File: src/rtl/alu_pipe.sv
// Registered WIDTH-bit ALU with valid/ready handshakes and status flags.
// Single-cycle ops complete on the accept edge; MUL iterates one shift-add step per cycle.
module alu_pipe #(
    parameter int WIDTH  = 8,
    parameter bit MUL_EN = 1'b1
) (
    input  logic             clk,
    input  logic             rst,
    input  logic             in_valid,
    output logic             in_ready,
    input  logic [WIDTH-1:0] input_a,
    input  logic [WIDTH-1:0] input_b,
    input  logic [3:0]       alu_op,
    output logic             out_valid,
    input  logic             out_ready,
    output logic [WIDTH-1:0] result,
    output logic             flag_zero,
    output logic             flag_carry,
    output logic             flag_ovf,
    output logic             flag_neg
);
    localparam int SW = $clog2(WIDTH);

    typedef enum logic [1:0] {
        S_IDLE = 2'd0,
        S_BUSY = 2'd1,
        S_DONE = 2'd2
    } state_t;

    state_t             r_state;
    state_t             w_state_nxt;
    logic [SW-1:0]      r_cnt;
    logic [2*WIDTH-1:0] r_mcand;
    logic [2*WIDTH-1:0] r_acc;
    logic [WIDTH-1:0]   r_mplier;
    logic               r_out_valid;
    logic [WIDTH-1:0]   r_result;
    logic               r_zero;
    logic               r_carry;
    logic               r_ovf;
    logic               r_neg;

    logic               w_in_ready;
    logic               w_accept;
    logic               w_is_mul;
    logic               w_last;
    logic [WIDTH:0]     w_sum;
    logic [WIDTH:0]     w_diff;
    logic [SW-1:0]      w_shamt;
    logic [WIDTH-1:0]   w_res;
    logic               w_carry;
    logic               w_ovf;
    logic [2*WIDTH-1:0] w_acc_nxt;

    assign w_accept  = in_valid && w_in_ready;
    assign w_is_mul  = MUL_EN && (alu_op == 4'b1010);
    assign w_sum     = {1'b0, input_a} + {1'b0, input_b};
    assign w_diff    = {1'b0, input_a} - {1'b0, input_b};
    assign w_shamt   = input_b[SW-1:0];
    assign w_acc_nxt = r_acc + (r_mplier[0] ? r_mcand : {(2*WIDTH){1'b0}});
    assign w_last    = (r_cnt == SW'(WIDTH - 1));

    // in_ready depends only on state, out_ready and reset, never on in_valid
    always_comb begin
        w_in_ready = 1'b0;
        if (rst) begin
            w_in_ready = 1'b0;
        end else begin
            case (r_state)
                S_IDLE:  w_in_ready = 1'b1;
                S_DONE:  w_in_ready = out_ready;
                default: w_in_ready = 1'b0;
            endcase
        end
    end

    // Single-cycle result and flags; MUL and undefined opcodes fall to the zero default
    always_comb begin
        w_res   = {WIDTH{1'b0}};
        w_carry = 1'b0;
        w_ovf   = 1'b0;
        case (alu_op)
            4'b0000: begin
                w_res   = w_sum[WIDTH-1:0];
                w_carry = w_sum[WIDTH];
                w_ovf   = (input_a[WIDTH-1] == input_b[WIDTH-1]) && (w_sum[WIDTH-1] != input_a[WIDTH-1]);
            end
            4'b0001: begin
                w_res   = w_diff[WIDTH-1:0];
                w_carry = w_diff[WIDTH];
                w_ovf   = (input_a[WIDTH-1] != input_b[WIDTH-1]) && (w_diff[WIDTH-1] != input_a[WIDTH-1]);
            end
            4'b0010: w_res = input_a & input_b;
            4'b0011: w_res = input_a | input_b;
            4'b0100: w_res = input_a ^ input_b;
            4'b0101: w_res = ~input_a;
            4'b0110: w_res = input_a << w_shamt;
            4'b0111: w_res = input_a >> w_shamt;
            4'b1000: w_res = {{(WIDTH-1){1'b0}}, (input_a == input_b)};
            4'b1001: w_res = {{(WIDTH-1){1'b0}}, ($signed(input_a) < $signed(input_b))};
            default: w_res = {WIDTH{1'b0}};
        endcase
    end

    // Next-state logic; a DONE-state accept behaves exactly like an IDLE accept
    always_comb begin
        w_state_nxt = r_state;
        case (r_state)
            S_IDLE, S_DONE: begin
                if (w_accept) begin
                    w_state_nxt = w_is_mul ? S_BUSY : S_DONE;
                end else if ((r_state == S_DONE) && !out_ready) begin
                    w_state_nxt = S_DONE;
                end else begin
                    w_state_nxt = S_IDLE;
                end
            end
            S_BUSY:  w_state_nxt = w_last ? S_DONE : S_BUSY;
            default: w_state_nxt = S_IDLE;
        endcase
    end

    // State register
    always_ff @(posedge clk) begin
        if (rst) begin
            r_state <= S_IDLE;
        end else begin
            r_state <= w_state_nxt;
        end
    end

    // Multiplier iteration and registered result/flags
    always_ff @(posedge clk) begin
        if (rst) begin
            r_cnt       <= {SW{1'b0}};
            r_mcand     <= {(2*WIDTH){1'b0}};
            r_acc       <= {(2*WIDTH){1'b0}};
            r_mplier    <= {WIDTH{1'b0}};
            r_out_valid <= 1'b0;
            r_result    <= {WIDTH{1'b0}};
            r_zero      <= 1'b0;
            r_carry     <= 1'b0;
            r_ovf       <= 1'b0;
            r_neg       <= 1'b0;
        end else begin
            r_out_valid <= (w_state_nxt == S_DONE);
            if (w_accept && w_is_mul) begin
                r_cnt    <= {SW{1'b0}};
                r_mcand  <= {{WIDTH{1'b0}}, input_a};
                r_acc    <= {(2*WIDTH){1'b0}};
                r_mplier <= input_b;
            end else if (r_state == S_BUSY) begin
                r_cnt    <= r_cnt + SW'(1);
                r_mcand  <= r_mcand << 1;
                r_acc    <= w_acc_nxt;
                r_mplier <= r_mplier >> 1;
            end
            if (w_accept && !w_is_mul) begin
                r_result <= w_res;
                r_zero   <= (w_res == {WIDTH{1'b0}});
                r_carry  <= w_carry;
                r_ovf    <= w_ovf;
                r_neg    <= w_res[WIDTH-1];
            end else if ((r_state == S_BUSY) && w_last) begin
                r_result <= w_acc_nxt[WIDTH-1:0];
                r_zero   <= (w_acc_nxt[WIDTH-1:0] == {WIDTH{1'b0}});
                r_carry  <= |w_acc_nxt[2*WIDTH-1:WIDTH];
                r_ovf    <= 1'b0;
                r_neg    <= w_acc_nxt[WIDTH-1];
            end
        end
    end

    assign in_ready   = w_in_ready;
    assign out_valid  = r_out_valid;
    assign result     = r_result;
    assign flag_zero  = r_zero;
    assign flag_carry = r_carry;
    assign flag_ovf   = r_ovf;
    assign flag_neg   = r_neg;
endmodule

File: config.mk
export PLATFORM = ihp-sg13g2
export DESIGN_NAME = alu_pipe
export DESIGN_NICKNAME = d
export VERILOG_FILES = /design/src/rtl/alu_pipe.sv
export SDC_FILE = /design/constraint.sdc
export NUM_CORES = 1
export LEC_CHECK = 0
export BUFFER_PORTS_ARGS = -buffer_cell sg13g2_buf_4
export CAP_MARGIN = 25
export CORE_MARGIN = 20
export CORE_UTILIZATION = 63
export CTS_CLUSTER_SIZE = 4
export DETAILED_ROUTE_END_ITERATION = 10
export PLACE_DENSITY = 0.94
export RECOVER_POWER = 100
export SETUP_SLACK_MARGIN = 0.1
export SLEW_MARGIN = 20
export SYNTH_ARGS = -nofsm -noshare
export SYNTH_HDL_FRONTEND = slang
export SYNTH_SLANG_ARGS = --single-unit
File: constraint.sdc
create_clock -name clk -period 2.3 [get_ports clk]
set_input_delay 0.115 -clock clk [delete_from_list [all_inputs] [get_ports clk]]
set_output_delay 0.115 -clock clk [all_outputs]
set_load 0.05 [all_outputs]
# --- Yosys cells after proc, flatten, opt, wreduce, memory -nomap -nowiden ---
# Cells that the tools add are included.
word_totals:
  register_bits: 58
  latch_bits: 0
  output_inout_bits: 14
  n_memories: 0
  ram_bits: 0
  in_bits: 24
  mem_bits_ro: 0
classes:
  div: 0
  shift: 2
  n_lt_le_gt_ge: 1
  eq_ne: 19
  addsub: 4
  n_reduce_logical: 18
  mux: 25
  n_mul: 0
  bitwise_logic: 4
op_table:
  columns: ["operator", "n"]
  rows:
  - ["case mux 8 bit (10 select lines)", 1]
  - ["two-way mux 8 bit", 6]
  - ["adder 16 bit", 1]
  - ["equality test 4 x 3 -> 1 bit (second input constant)", 4]
  - ["zero test 8 bit", 2]
  - ["two-way mux 16 bit", 1]
  - ["equality test 4 bit (second input constant)", 3]
  - ["adder 8 x 8 -> 9 bit", 1]
  - ["two-way mux 1 bit", 9]
  - ["subtractor 8 x 8 -> 9 bit", 1]
  - ["AND 8 bit", 1]
  - ["equality test 4 x 2 -> 1 bit (second input constant)", 2]
  - ["equality test 8 bit", 1]
  - ["less-than comparator 8 bit", 1]
  - ["two-way mux 2 bit", 4]
  - ["inverter 8 bit", 1]
  - ["OR 8 bit", 1]
  - ["OR reduction 8 bit", 1]
  - ["left shift 8 x 3 -> 8 bit", 1]
  - [">> shifter 8 x 3 -> 8 bit", 1]
  - ["XOR 8 bit", 1]
  - ["logical AND 1 bit", 7]
  - ["case mux 1 bit (2 select lines)", 3]
  - ["equality test 2 bit (second input constant)", 2]
  - ["12 further kinds", 17]

# --- Depth between registers and ports, before layout ---
# Gate-level depths: netlist of run 1.
logic_depth:
  ltp_word: 7
  mapped_depth: 14
  mapped_depth_nobuf: 12

# --- Worst setup path after synthesis of run 1 ---
# OpenSTA, ideal clock, no wires.
synth_timing:
  path_type: "register -> register"
  start: "register r_state[1]"
  end: "register r_zero (netlist: flag_zero)"
  arrival_time_ns: 2.025
  slack_ns: 0.147
  setup_ns: 0.128
  required_time_ns: 2.172
  stages_incl_launch_ff: 12
  path_cell_list: "dfrbpq_1 -> nor2b_1 -> nor3_1 -> nand2_1 -> nor2_1 -> nand3_1 -> a221oi_1 -> o21ai_1 -> nor2_1 -> and4_1 -> nand3b_1 -> o21ai_1"
synth_between:
  elab_chain_len: 6
synth_rtl:
  columns: ["element", "line_no", "source"]
  rows:
  - ["start, declared", "30", "state_t r_state;"]
  - ["start signal, assigned", "128", "r_state <= w_state_nxt;"]
  - ["equality test 2 bit or zero test 2 bit (tied branches)", "69", "case (r_state)"]
  - ["case mux 1 bit (2 select lines) (*)", "69", null]
  - ["two-way mux 1 bit (*)", "66", "if (rst) begin"]
  - ["named net in_ready", "10", "output logic in_ready,"]
  - ["logical AND 1 bit (*)", "55", "assign w_accept = in_valid && w_in_ready;"]
  - ["logical AND 1 bit (*)", "158", "if (w_accept && !w_is_mul) begin"]
  - ["two-way mux 1 bit or nonzero test 2 bit (tied branches)", null, null]
  - ["end signal, assigned", "160", "r_zero <= (w_res == {WIDTH{1'b0}});"]
  - ["end signal, assigned", "166", "r_zero <= (w_acc_nxt[WIDTH-1:0] == {WIDTH{1'b0}});"]
  - ["end, declared", "38", "logic r_zero;"]
# Mark *: on every way through the listed nets, which the timed path passes. The rest lies on a longest branch.
# A chain may end at the register's enable or synchronous reset.

# --- Final worst setup path of run 1 ---
layout_timing:
  start: "register r_acc[1]"
  end: "register r_carry (netlist: flag_carry)"
layout_between:
  elab_chain_len: 4
layout_rtl:
  columns: ["element", "line_no", "source"]
  rows:
  - ["start, declared", "34", "logic [2*WIDTH-1:0] r_acc;"]
  - ["start signal, assigned", "137", "r_acc <= {(2*WIDTH){1'b0}};"]
  - ["start signal, assigned", "150", "r_acc <= {(2*WIDTH){1'b0}};"]
  - ["start signal, assigned", "155", "r_acc <= w_acc_nxt;"]
  - ["adder 16 bit", "60", "assign w_acc_nxt = r_acc + (r_mplier[0] ? r_mcand : {(2*WIDTH){1'b0}});"]
  - ["OR reduction 8 bit", "167", "r_carry <= |w_acc_nxt[2*WIDTH-1:WIDTH];"]
  - ["two-way mux 1 bit", "164", "end else if ((r_state == S_BUSY) && w_last) begin"]
  - ["two-way mux 1 bit", "158", null]
  - ["end signal, assigned", "161", "r_carry <= w_carry;"]
  - ["end signal, assigned", "167", null]
  - ["end, declared", "39", "logic r_carry;"]
# Every way passes these cells. The select of a mux whose other input is x is not followed.

==> results.md, run 1 <==
- Root Buffer: buf_4
- Cell leakage power: 326 nW
- Critical Path End Type: flip-flop
- Largest area contributor in the netlist: dfrbpq_1
- Final cycle utilization of the critical path: 0.959
- I/O Buffers: 37
- Layout area overhead: 7.27%
- Register area share after synthesis: 0.276
- Rel. slew slack: 0.798
- Slew of the pin with the lowest slew margin: 0.507 ns
- Critical path cell sequence: or2_1, a221oi_1, nor3_1, a221oi_1, o21ai_1, o21ai_1, buf_1, and2_1, nand4_1, nor2b_1, xnor2_1, nor4_1, a221oi_1
- Clock skew: 0.00750 ns
- Synth top area share: 0.276
- Placement row count: 32
- Min Tclk post-route: 2.21 ns
- Ports: 38
- Hold Crit Class: input pin to flip-flop
- Crit-path leading delay family: compound AO/OA/AOI/OAI gates
- Share of cells above drive strength 1: 0.0471
- Drc violations: 0
- Hold buffer count at cts: 0
- Critical Path Most Common Cell: a221oi_1
- Unique masters post-synth: 37
- Mapped Area: 9930 um2
- Total power: 2.02 mW
- Max_cap viols: 0
- Filler Cells Inserted: 763
- Maximum clock path buffer count: 2
- Worst skew pair latency: 0.24 ns
- Num CTS Buffers: 9
- Final Slew Violations: 0
- Power density over cell area: 189 nW/um2
- Core box area: 15,200 um2
- Initial antenna violation count: 0
- Final hold slack: 0.0512 ns
- CP Max Fanout: 6
- CP Class: flip-flop to flip-flop
- Syn avg cell area: 12.3 um2
- Antenna Nets Post-Route: 0
- Synth top area cells: dfrbpq_1 (28%), nor2_1 (8.0%), nand2_1 (7.5%)
- Largest net degree at the start of global routing: 9
- Combinational share of power: 0.165
- Worst path max stage delay: 0.26 ns
- Number of global-route vias before repair: 5,609
- R2r setup slk: 0.09 ns
- Final core occ: 0.703
- Tapcell Cnt: 0
- DR pass1 iterations: 5
- Reg clk slew, reported paths: 0.05 ns
- Status: complete, no violations
- First-pass GRT wire length: 35,000 um
- Die Y: 166 um
- Top FF cell, synth: dfrbpq_1
- Hold Vio Cnt, Final: 0
- Register share of total power: 0.661
- Final wirelength: 22,300 um
- H-tree levels: 3
- Post-Synthesis Cells: 805
- Crit path required time: 2.40 ns
- Final Setup Violations: 0
- Wire length per cell: 25.0 um
- DR vias/cell: 6.94
- TritonCTS clock tree: done
- Peak supply drop: 0.00470 V
- Seq cells post-synth: 56
- Net switching power: 0.426 mW
- GRT Resource Usage Total: 0.108
- Internal power: 1.59 mW
- Worst path arrival time: 2.31 ns
- Antenna cells: 0
- DR vias: 6,191
- Max-fanout violation count: 0
- Detail Placement HPWL: 17,800 um
- Top post-synthesis cells by count: nor2_1 (109), nand2_1 (103), a21oi_1 (79)
- Critical path launch point type: flip-flop
- Clock power frac: 0.174
- Area of the die: 27,400 um2
- Most common cell in the netlist: nor2_1
- DRT iter0 DRCs: 646
- Fmax: 453 MHz
- Sw frac: 0.211
- Initial Util: 0.656
- Worst path buffer plus inverter count: 1
- Fin nets: 918
- Total gr overflow: 0
- TNS Setup: 0 ns
- DIE WIDTH: 166 um
- Clock Sinks: 56
- Routability cong.: 0.553
- Number of synthesis warnings: 1
- Slowest cell on the critical path: a221oi_1
## through the flow
| stage | cells | worst slack [ns] | cell area, um2 |
|---|---|---|---|
| after global routing | 892 | -0.0275 | 10700 |
| after detailed placement | 872 | 0.191 | 10600 |
| after global placement | 872 | 0.322 | 10600 |
| final | 892 | 0.0943 | 10700 |
| after CTS | 881 | 0.175 | 10700 |
| after floorplan | 860 | 0.147 | 10300 |
## cell usage in the layout, fill, tap and decap left out, types with 26 or more instances in the layout
cell / n
a21oi_1: 79
a22oi_1: 31
buf_1: 82
buf_4: 31
dfrbpq_1: 55
nand2_1: 103
nand3_1: 26
nor2_1: 109
o21ai_1: 65
tiehi: 56
xnor2_1: 27
## flip-flops by register name, indices dropped and copies added, names as in the netlist
signal and count:
r_acc 16, r_mcand 16, r_mplier 8, result 8, r_cnt 3, r_state 2
flag_carry 1, flag_ovf 1, flag_zero 1
## area by class of cell
type | count | area (um2) | area share
clock buffers | 9 | 131 | 0.0123
inverters | 23 | 127 | 0.0119
multi-input cells | 641 | 6310 | 0.592
flip-flops and latches | 56 | 2750 | 0.258
tie cells | 56 | 406 | 0.0381
repair buffers | 107 | 942 | 0.0884
## kinds of logic (layout without fill, tap and decap cells)
| group | count (synthesis) | after routing | synth area share |
|---|---|---|---|
| other | 1 | 56 | 0.000731 |
| muxes | 22 | 22 | 0.0482 |
| xor gates and xnor gates | 46 | 46 | 0.0672 |
| buffers and inverters | 107 | 139 | 0.0873 |
| AOI/OAI and AO/OA | 203 | 203 | 0.204 |
| DFF | 56 | 56 | 0.276 |
| and+or+nand+nor | 370 | 370 | 0.316 |
## what timing repair did
item                       CTS  global route
setup buffers                0            11
setup endpoints to repair    0             2
gates resized for setup      0             5
## worst reg2reg max path: cells and delay by family (launching register included)
kind | cells | stage delay [ns]
compound gates | 5 | 0.85
simple gates | 6 | 0.77
flops | 1 | 0.24
buf+inv | 1 | 0.13
xor+xnor | 1 | 0.11
## metal layers
layer / up-vias / wire, um / global-route usage
Metal2: 2812 / 10600 / 0.283
Metal4: 17 / 2370 / 0.00705
Metal3: 437 / 9250 / 0.158
Metal1: 2925 / - / -
Metal5: - / 99 / 0
## final timing paths
| kind | from | depth (start not counted) | end |
|---|---|---|---|
| max | r_acc[1]$_SDFFE_PP0P_ | 13 | flag_carry$_SDFFE_PP0P_ |
| min | rst | 2 | r_mplier[7]$_SDFFE_PP0P_ |
| max reg2reg | r_acc[1]$_SDFFE_PP0P_ | 13 | flag_carry$_SDFFE_PP0P_ |
| min reg2reg | r_mcand[15]$_SDFFE_PP0P_ | 2 | r_mcand[15]$_SDFFE_PP0P_ |
## power by group through the flow
| stage | clock [mW] | combinational (mW) | sequential [mW] |
|---|---|---|---|
| after floorplan | 0 | 0.216 | 1.37 |
| after global placement | 0 | 0.318 | 1.35 |
| after detailed placement | 0 | 0.330 | 1.35 |
| after CTS | 0.360 | 0.332 | 1.33 |
| after global routing | 0.390 | 0.359 | 1.33 |
| final | 0.352 | 0.332 | 1.33 |
No activity file was read; power rests on OpenSTA's default activity.
==> inputs of run 2 (changes only) <==
--- a/config.mk
+++ b/config.mk
@@ -11,7 +11,7 @@
 export CORE_UTILIZATION = 63
 export CTS_CLUSTER_SIZE = 4
 export DETAILED_ROUTE_END_ITERATION = 10
-export PLACE_DENSITY = 0.94
+export PLACE_DENSITY = 0.83
 export RECOVER_POWER = 100
 export SETUP_SLACK_MARGIN = 0.1
 export SLEW_MARGIN = 20
==> run 2 against run 1 <==
First-iteration DRC count decreased by 26%. Cell count increased by 0.22%. Clock-buffer cell count unchanged. Sequential power about the same. Wire length decreased by 4.8%. Largest power group unchanged. Highest routed layer unchanged.
==> results.md, run 2 (same netlist as run 1, synthesis figures left out) <==
- Tapcell Cnt: 0 (unchanged)
- Max-fanout violation count: 0 (unchanged)
- Slew of the pin with the lowest slew margin: 0.579 ns (was 0.507 ns)
- RSZ-0062 raised after global routing: false
- H-tree levels: 3 (unchanged)
- Post-route cell area: 10,700 um2 (about the same)
- Routability cong.: 0.556 (was 0.553)
- Final Setup Violations: 0 (unchanged)
- Clock Sinks: 56 (unchanged)
- Maximum clock path buffer count: 2 (unchanged)
- Commonest cells after routing, fill and taps aside: nor2_1 (109), nand2_1 (103), buf_1 (86) (was nor2_1 (109), nand2_1 (103), buf_1 (82))
- Num CTS Buffers: 9 (unchanged)
- Max_cap viols: 0 (unchanged)
- Die Y: 166 um (unchanged)
- DR vias/cell: 6.56 (was 6.94)
- Total gr overflow: 0 (unchanged)
- Register area: 2750 um2 (unchanged)
- Slowest cell on the critical path: dfrbpq_1 (was a221oi_1)
- Top Registers: r_acc: 16 flops, r_mcand: 16 flops (unchanged)
- Antenna cells: 0 (unchanged)
- Filler Cells Inserted: 792 (was 763)
- Critical path cell sequence: or2_1, a221oi_1, nor3_1, a221oi_1, o21ai_1, a22oi_1, nand4_1, nand4_1, mux2_2, nor3_2, xnor2_1, a221oi_1 (was or2_1, a221oi_1, nor3_1, a221oi_1, o21ai_1, o21ai_1, buf_1, and2_1, nand4_1, nor2b_1, xnor2_1, nor4_1, a221oi_1)
- Layout area overhead: 7.49% (was 7.27%)
- Metal4 routed WL: 1330 um (was 2370 um)
- Detail Placement HPWL: 17,300 um (was 17,800 um)
- Core box area: 15,200 um2 (unchanged)
- Drc violations: 0 (unchanged)
- Power density over cell area: 189 nW/um2 (about the same)
- First-pass GRT wire length: 34,700 um (was 35,000 um)
- Fin nets: 920 (was 918)
- Crit-path leading delay family: compound AO/OA/AOI/OAI gates (unchanged)
- DIE WIDTH: 166 um (unchanged)
- CP Max Fanout: 6 (unchanged)
- Hold Crit Class: input pin to flip-flop (unchanged)
- Metal3 WL: 9730 um (was 9250 um)
- Area of the die: 27,400 um2 (unchanged)
- Worst path buffer plus inverter count: 0 (was 1)
- DR pass1 iterations: 5 (unchanged)
- I/O Buffers: 37 (unchanged)
- Initial Util: 0.656 (unchanged)
- Critical Path Most Common Cell: a221oi_1 (unchanged)
- CP startpoint: r_acc[1]$_SDFFE_PP0P_ (unchanged)
- Wire length per cell: 23.8 um (was 25.0 um)
- Worst r2r src: r_acc[1]$_SDFFE_PP0P_ (unchanged)
- Hold buffer count at cts: 0 (unchanged)
- Largest net degree at the start of global routing: 9 (unchanged)
- Root Buffer: buf_4 (unchanged)
- DR vias: 5,865 (was 6,191)
- Worst path max stage delay: 0.24 ns (was 0.26 ns)
- Fmax: 469 MHz (was 453 MHz)
- Hold Crit Start: rst (unchanged)
- Ports: 38 (unchanged)
- GRT Resource Usage Total: 0.107 (was 0.108)
- Clock skew: 0.00911 ns (was 0.00750 ns)
- Rel. slew slack: 0.769 (was 0.798)
- Initial antenna violation count: 0 (unchanged)
- DRT iter0 DRCs: 475 (was 646)
- Metal2 wire length: 10,100 um (was 10,600 um)
- Area of the multi-input gates: 6330 um2 (was 6310 um2)
- Final Slew Violations: 0 (unchanged)
- Critical Path End Type: flip-flop (unchanged)
- TritonCTS clock tree: done (unchanged)
- Crit path required time: 2.40 ns (about the same)
- Final cycle utilization of the critical path: 0.927 (was 0.959)
- Antenna Nets Post-Route: 0 (unchanged)
- Critical path launch point type: flip-flop (unchanged)
- Post-place instance area: 10,600 um2 (about the same)
- Cell leakage power: 319 nW (was 326 nW)
- Peak supply drop: 0.00536 V (was 0.00470 V)
- Share of cells above drive strength 1: 0.0481 (was 0.0471)
- Worst path arrival time: 2.23 ns (was 2.31 ns)
- Placement row count: 32 (unchanged)
- Final wirelength: 21,200 um (was 22,300 um)
- Status: complete, no violations (unchanged)
- Number of global-route vias before repair: 5,596 (was 5,609)
- Hold Vio Cnt, Final: 0 (unchanged)
- CP Class: flip-flop to flip-flop (unchanged)
- Most common cell after layout, fill and taps aside: nor2_1 (unchanged)
- TNS Setup: 0 ns (unchanged)
- Reg clk slew, reported paths: 0.06 ns (was 0.05 ns)
- Min Tclk post-route: 2.13 ns (was 2.21 ns)
- Worst skew pair latency: 0.23 ns (was 0.24 ns)
run 2: timing repair:
action	CTS	global route
setup buffers	0	8
setup endpoints to repair	0	2
resized for setup	0	8
run 2: area by class of cell:
type / count / area share
clock buffers: 9 / 0.0122
inverters: 23 / 0.0117
multi-input cells: 641 / 0.593
flip-flops and latches: 56 / 0.257
tie cells: 56 / 0.0381
repair buffers: 109 / 0.0882
run 2: metrics by stage:
stage	hold WS, ns	utilization	cells	power, mW	worst slack (ns)
after floorplan	0.265	-	860	1.59	0.147
after global placement	0.264	0.699	877	1.68	0.308
after detailed placement	0.268	0.699	877	1.68	0.165
after CTS	0.0141	0.708	886	2.03	0.148
after global routing	0.00562	0.705	894	2.09	0.0330
final	0.0235	0.705	894	2.01	0.168
run 2: report_power, final:
group / switching [mW] / internal [mW]
Clock: 0.209 / 0.145
Combinational: 0.207 / 0.119
Sequential: 0.00573 / 1.33
Total: 0.422 / 1.59
run 2: per-layer routing:
metal	track usage	share of wire
Metal3	0.176	0.46
Metal5	0	0.0014
Metal4	0.00185	0.063
Metal2	0.260	0.48
run 2: path summary, 6_finish.rpt:
path | to | slack, ns | cells past startpoint
max | flag_carry$_SDFFE_PP0P_ | 0.17 | 12
min | r_state[1]$_SDFF_PP0_ | 0.02 | 2
max reg2reg | flag_carry$_SDFFE_PP0P_ | 0.17 | 12
min reg2reg | r_mcand[15]$_SDFFE_PP0P_ | 0.30 | 2
run 2: worst register-to-register path, delay by kind of cell, from the launching register on:
| kind | cells | stage delay, ns |
|---|---|---|
| compound gates | 5 | 0.93 |
| simple gates | 5 | 0.54 |
| flops | 1 | 0.24 |
| mux | 1 | 0.20 |
| xor+xnor | 1 | 0.08 |
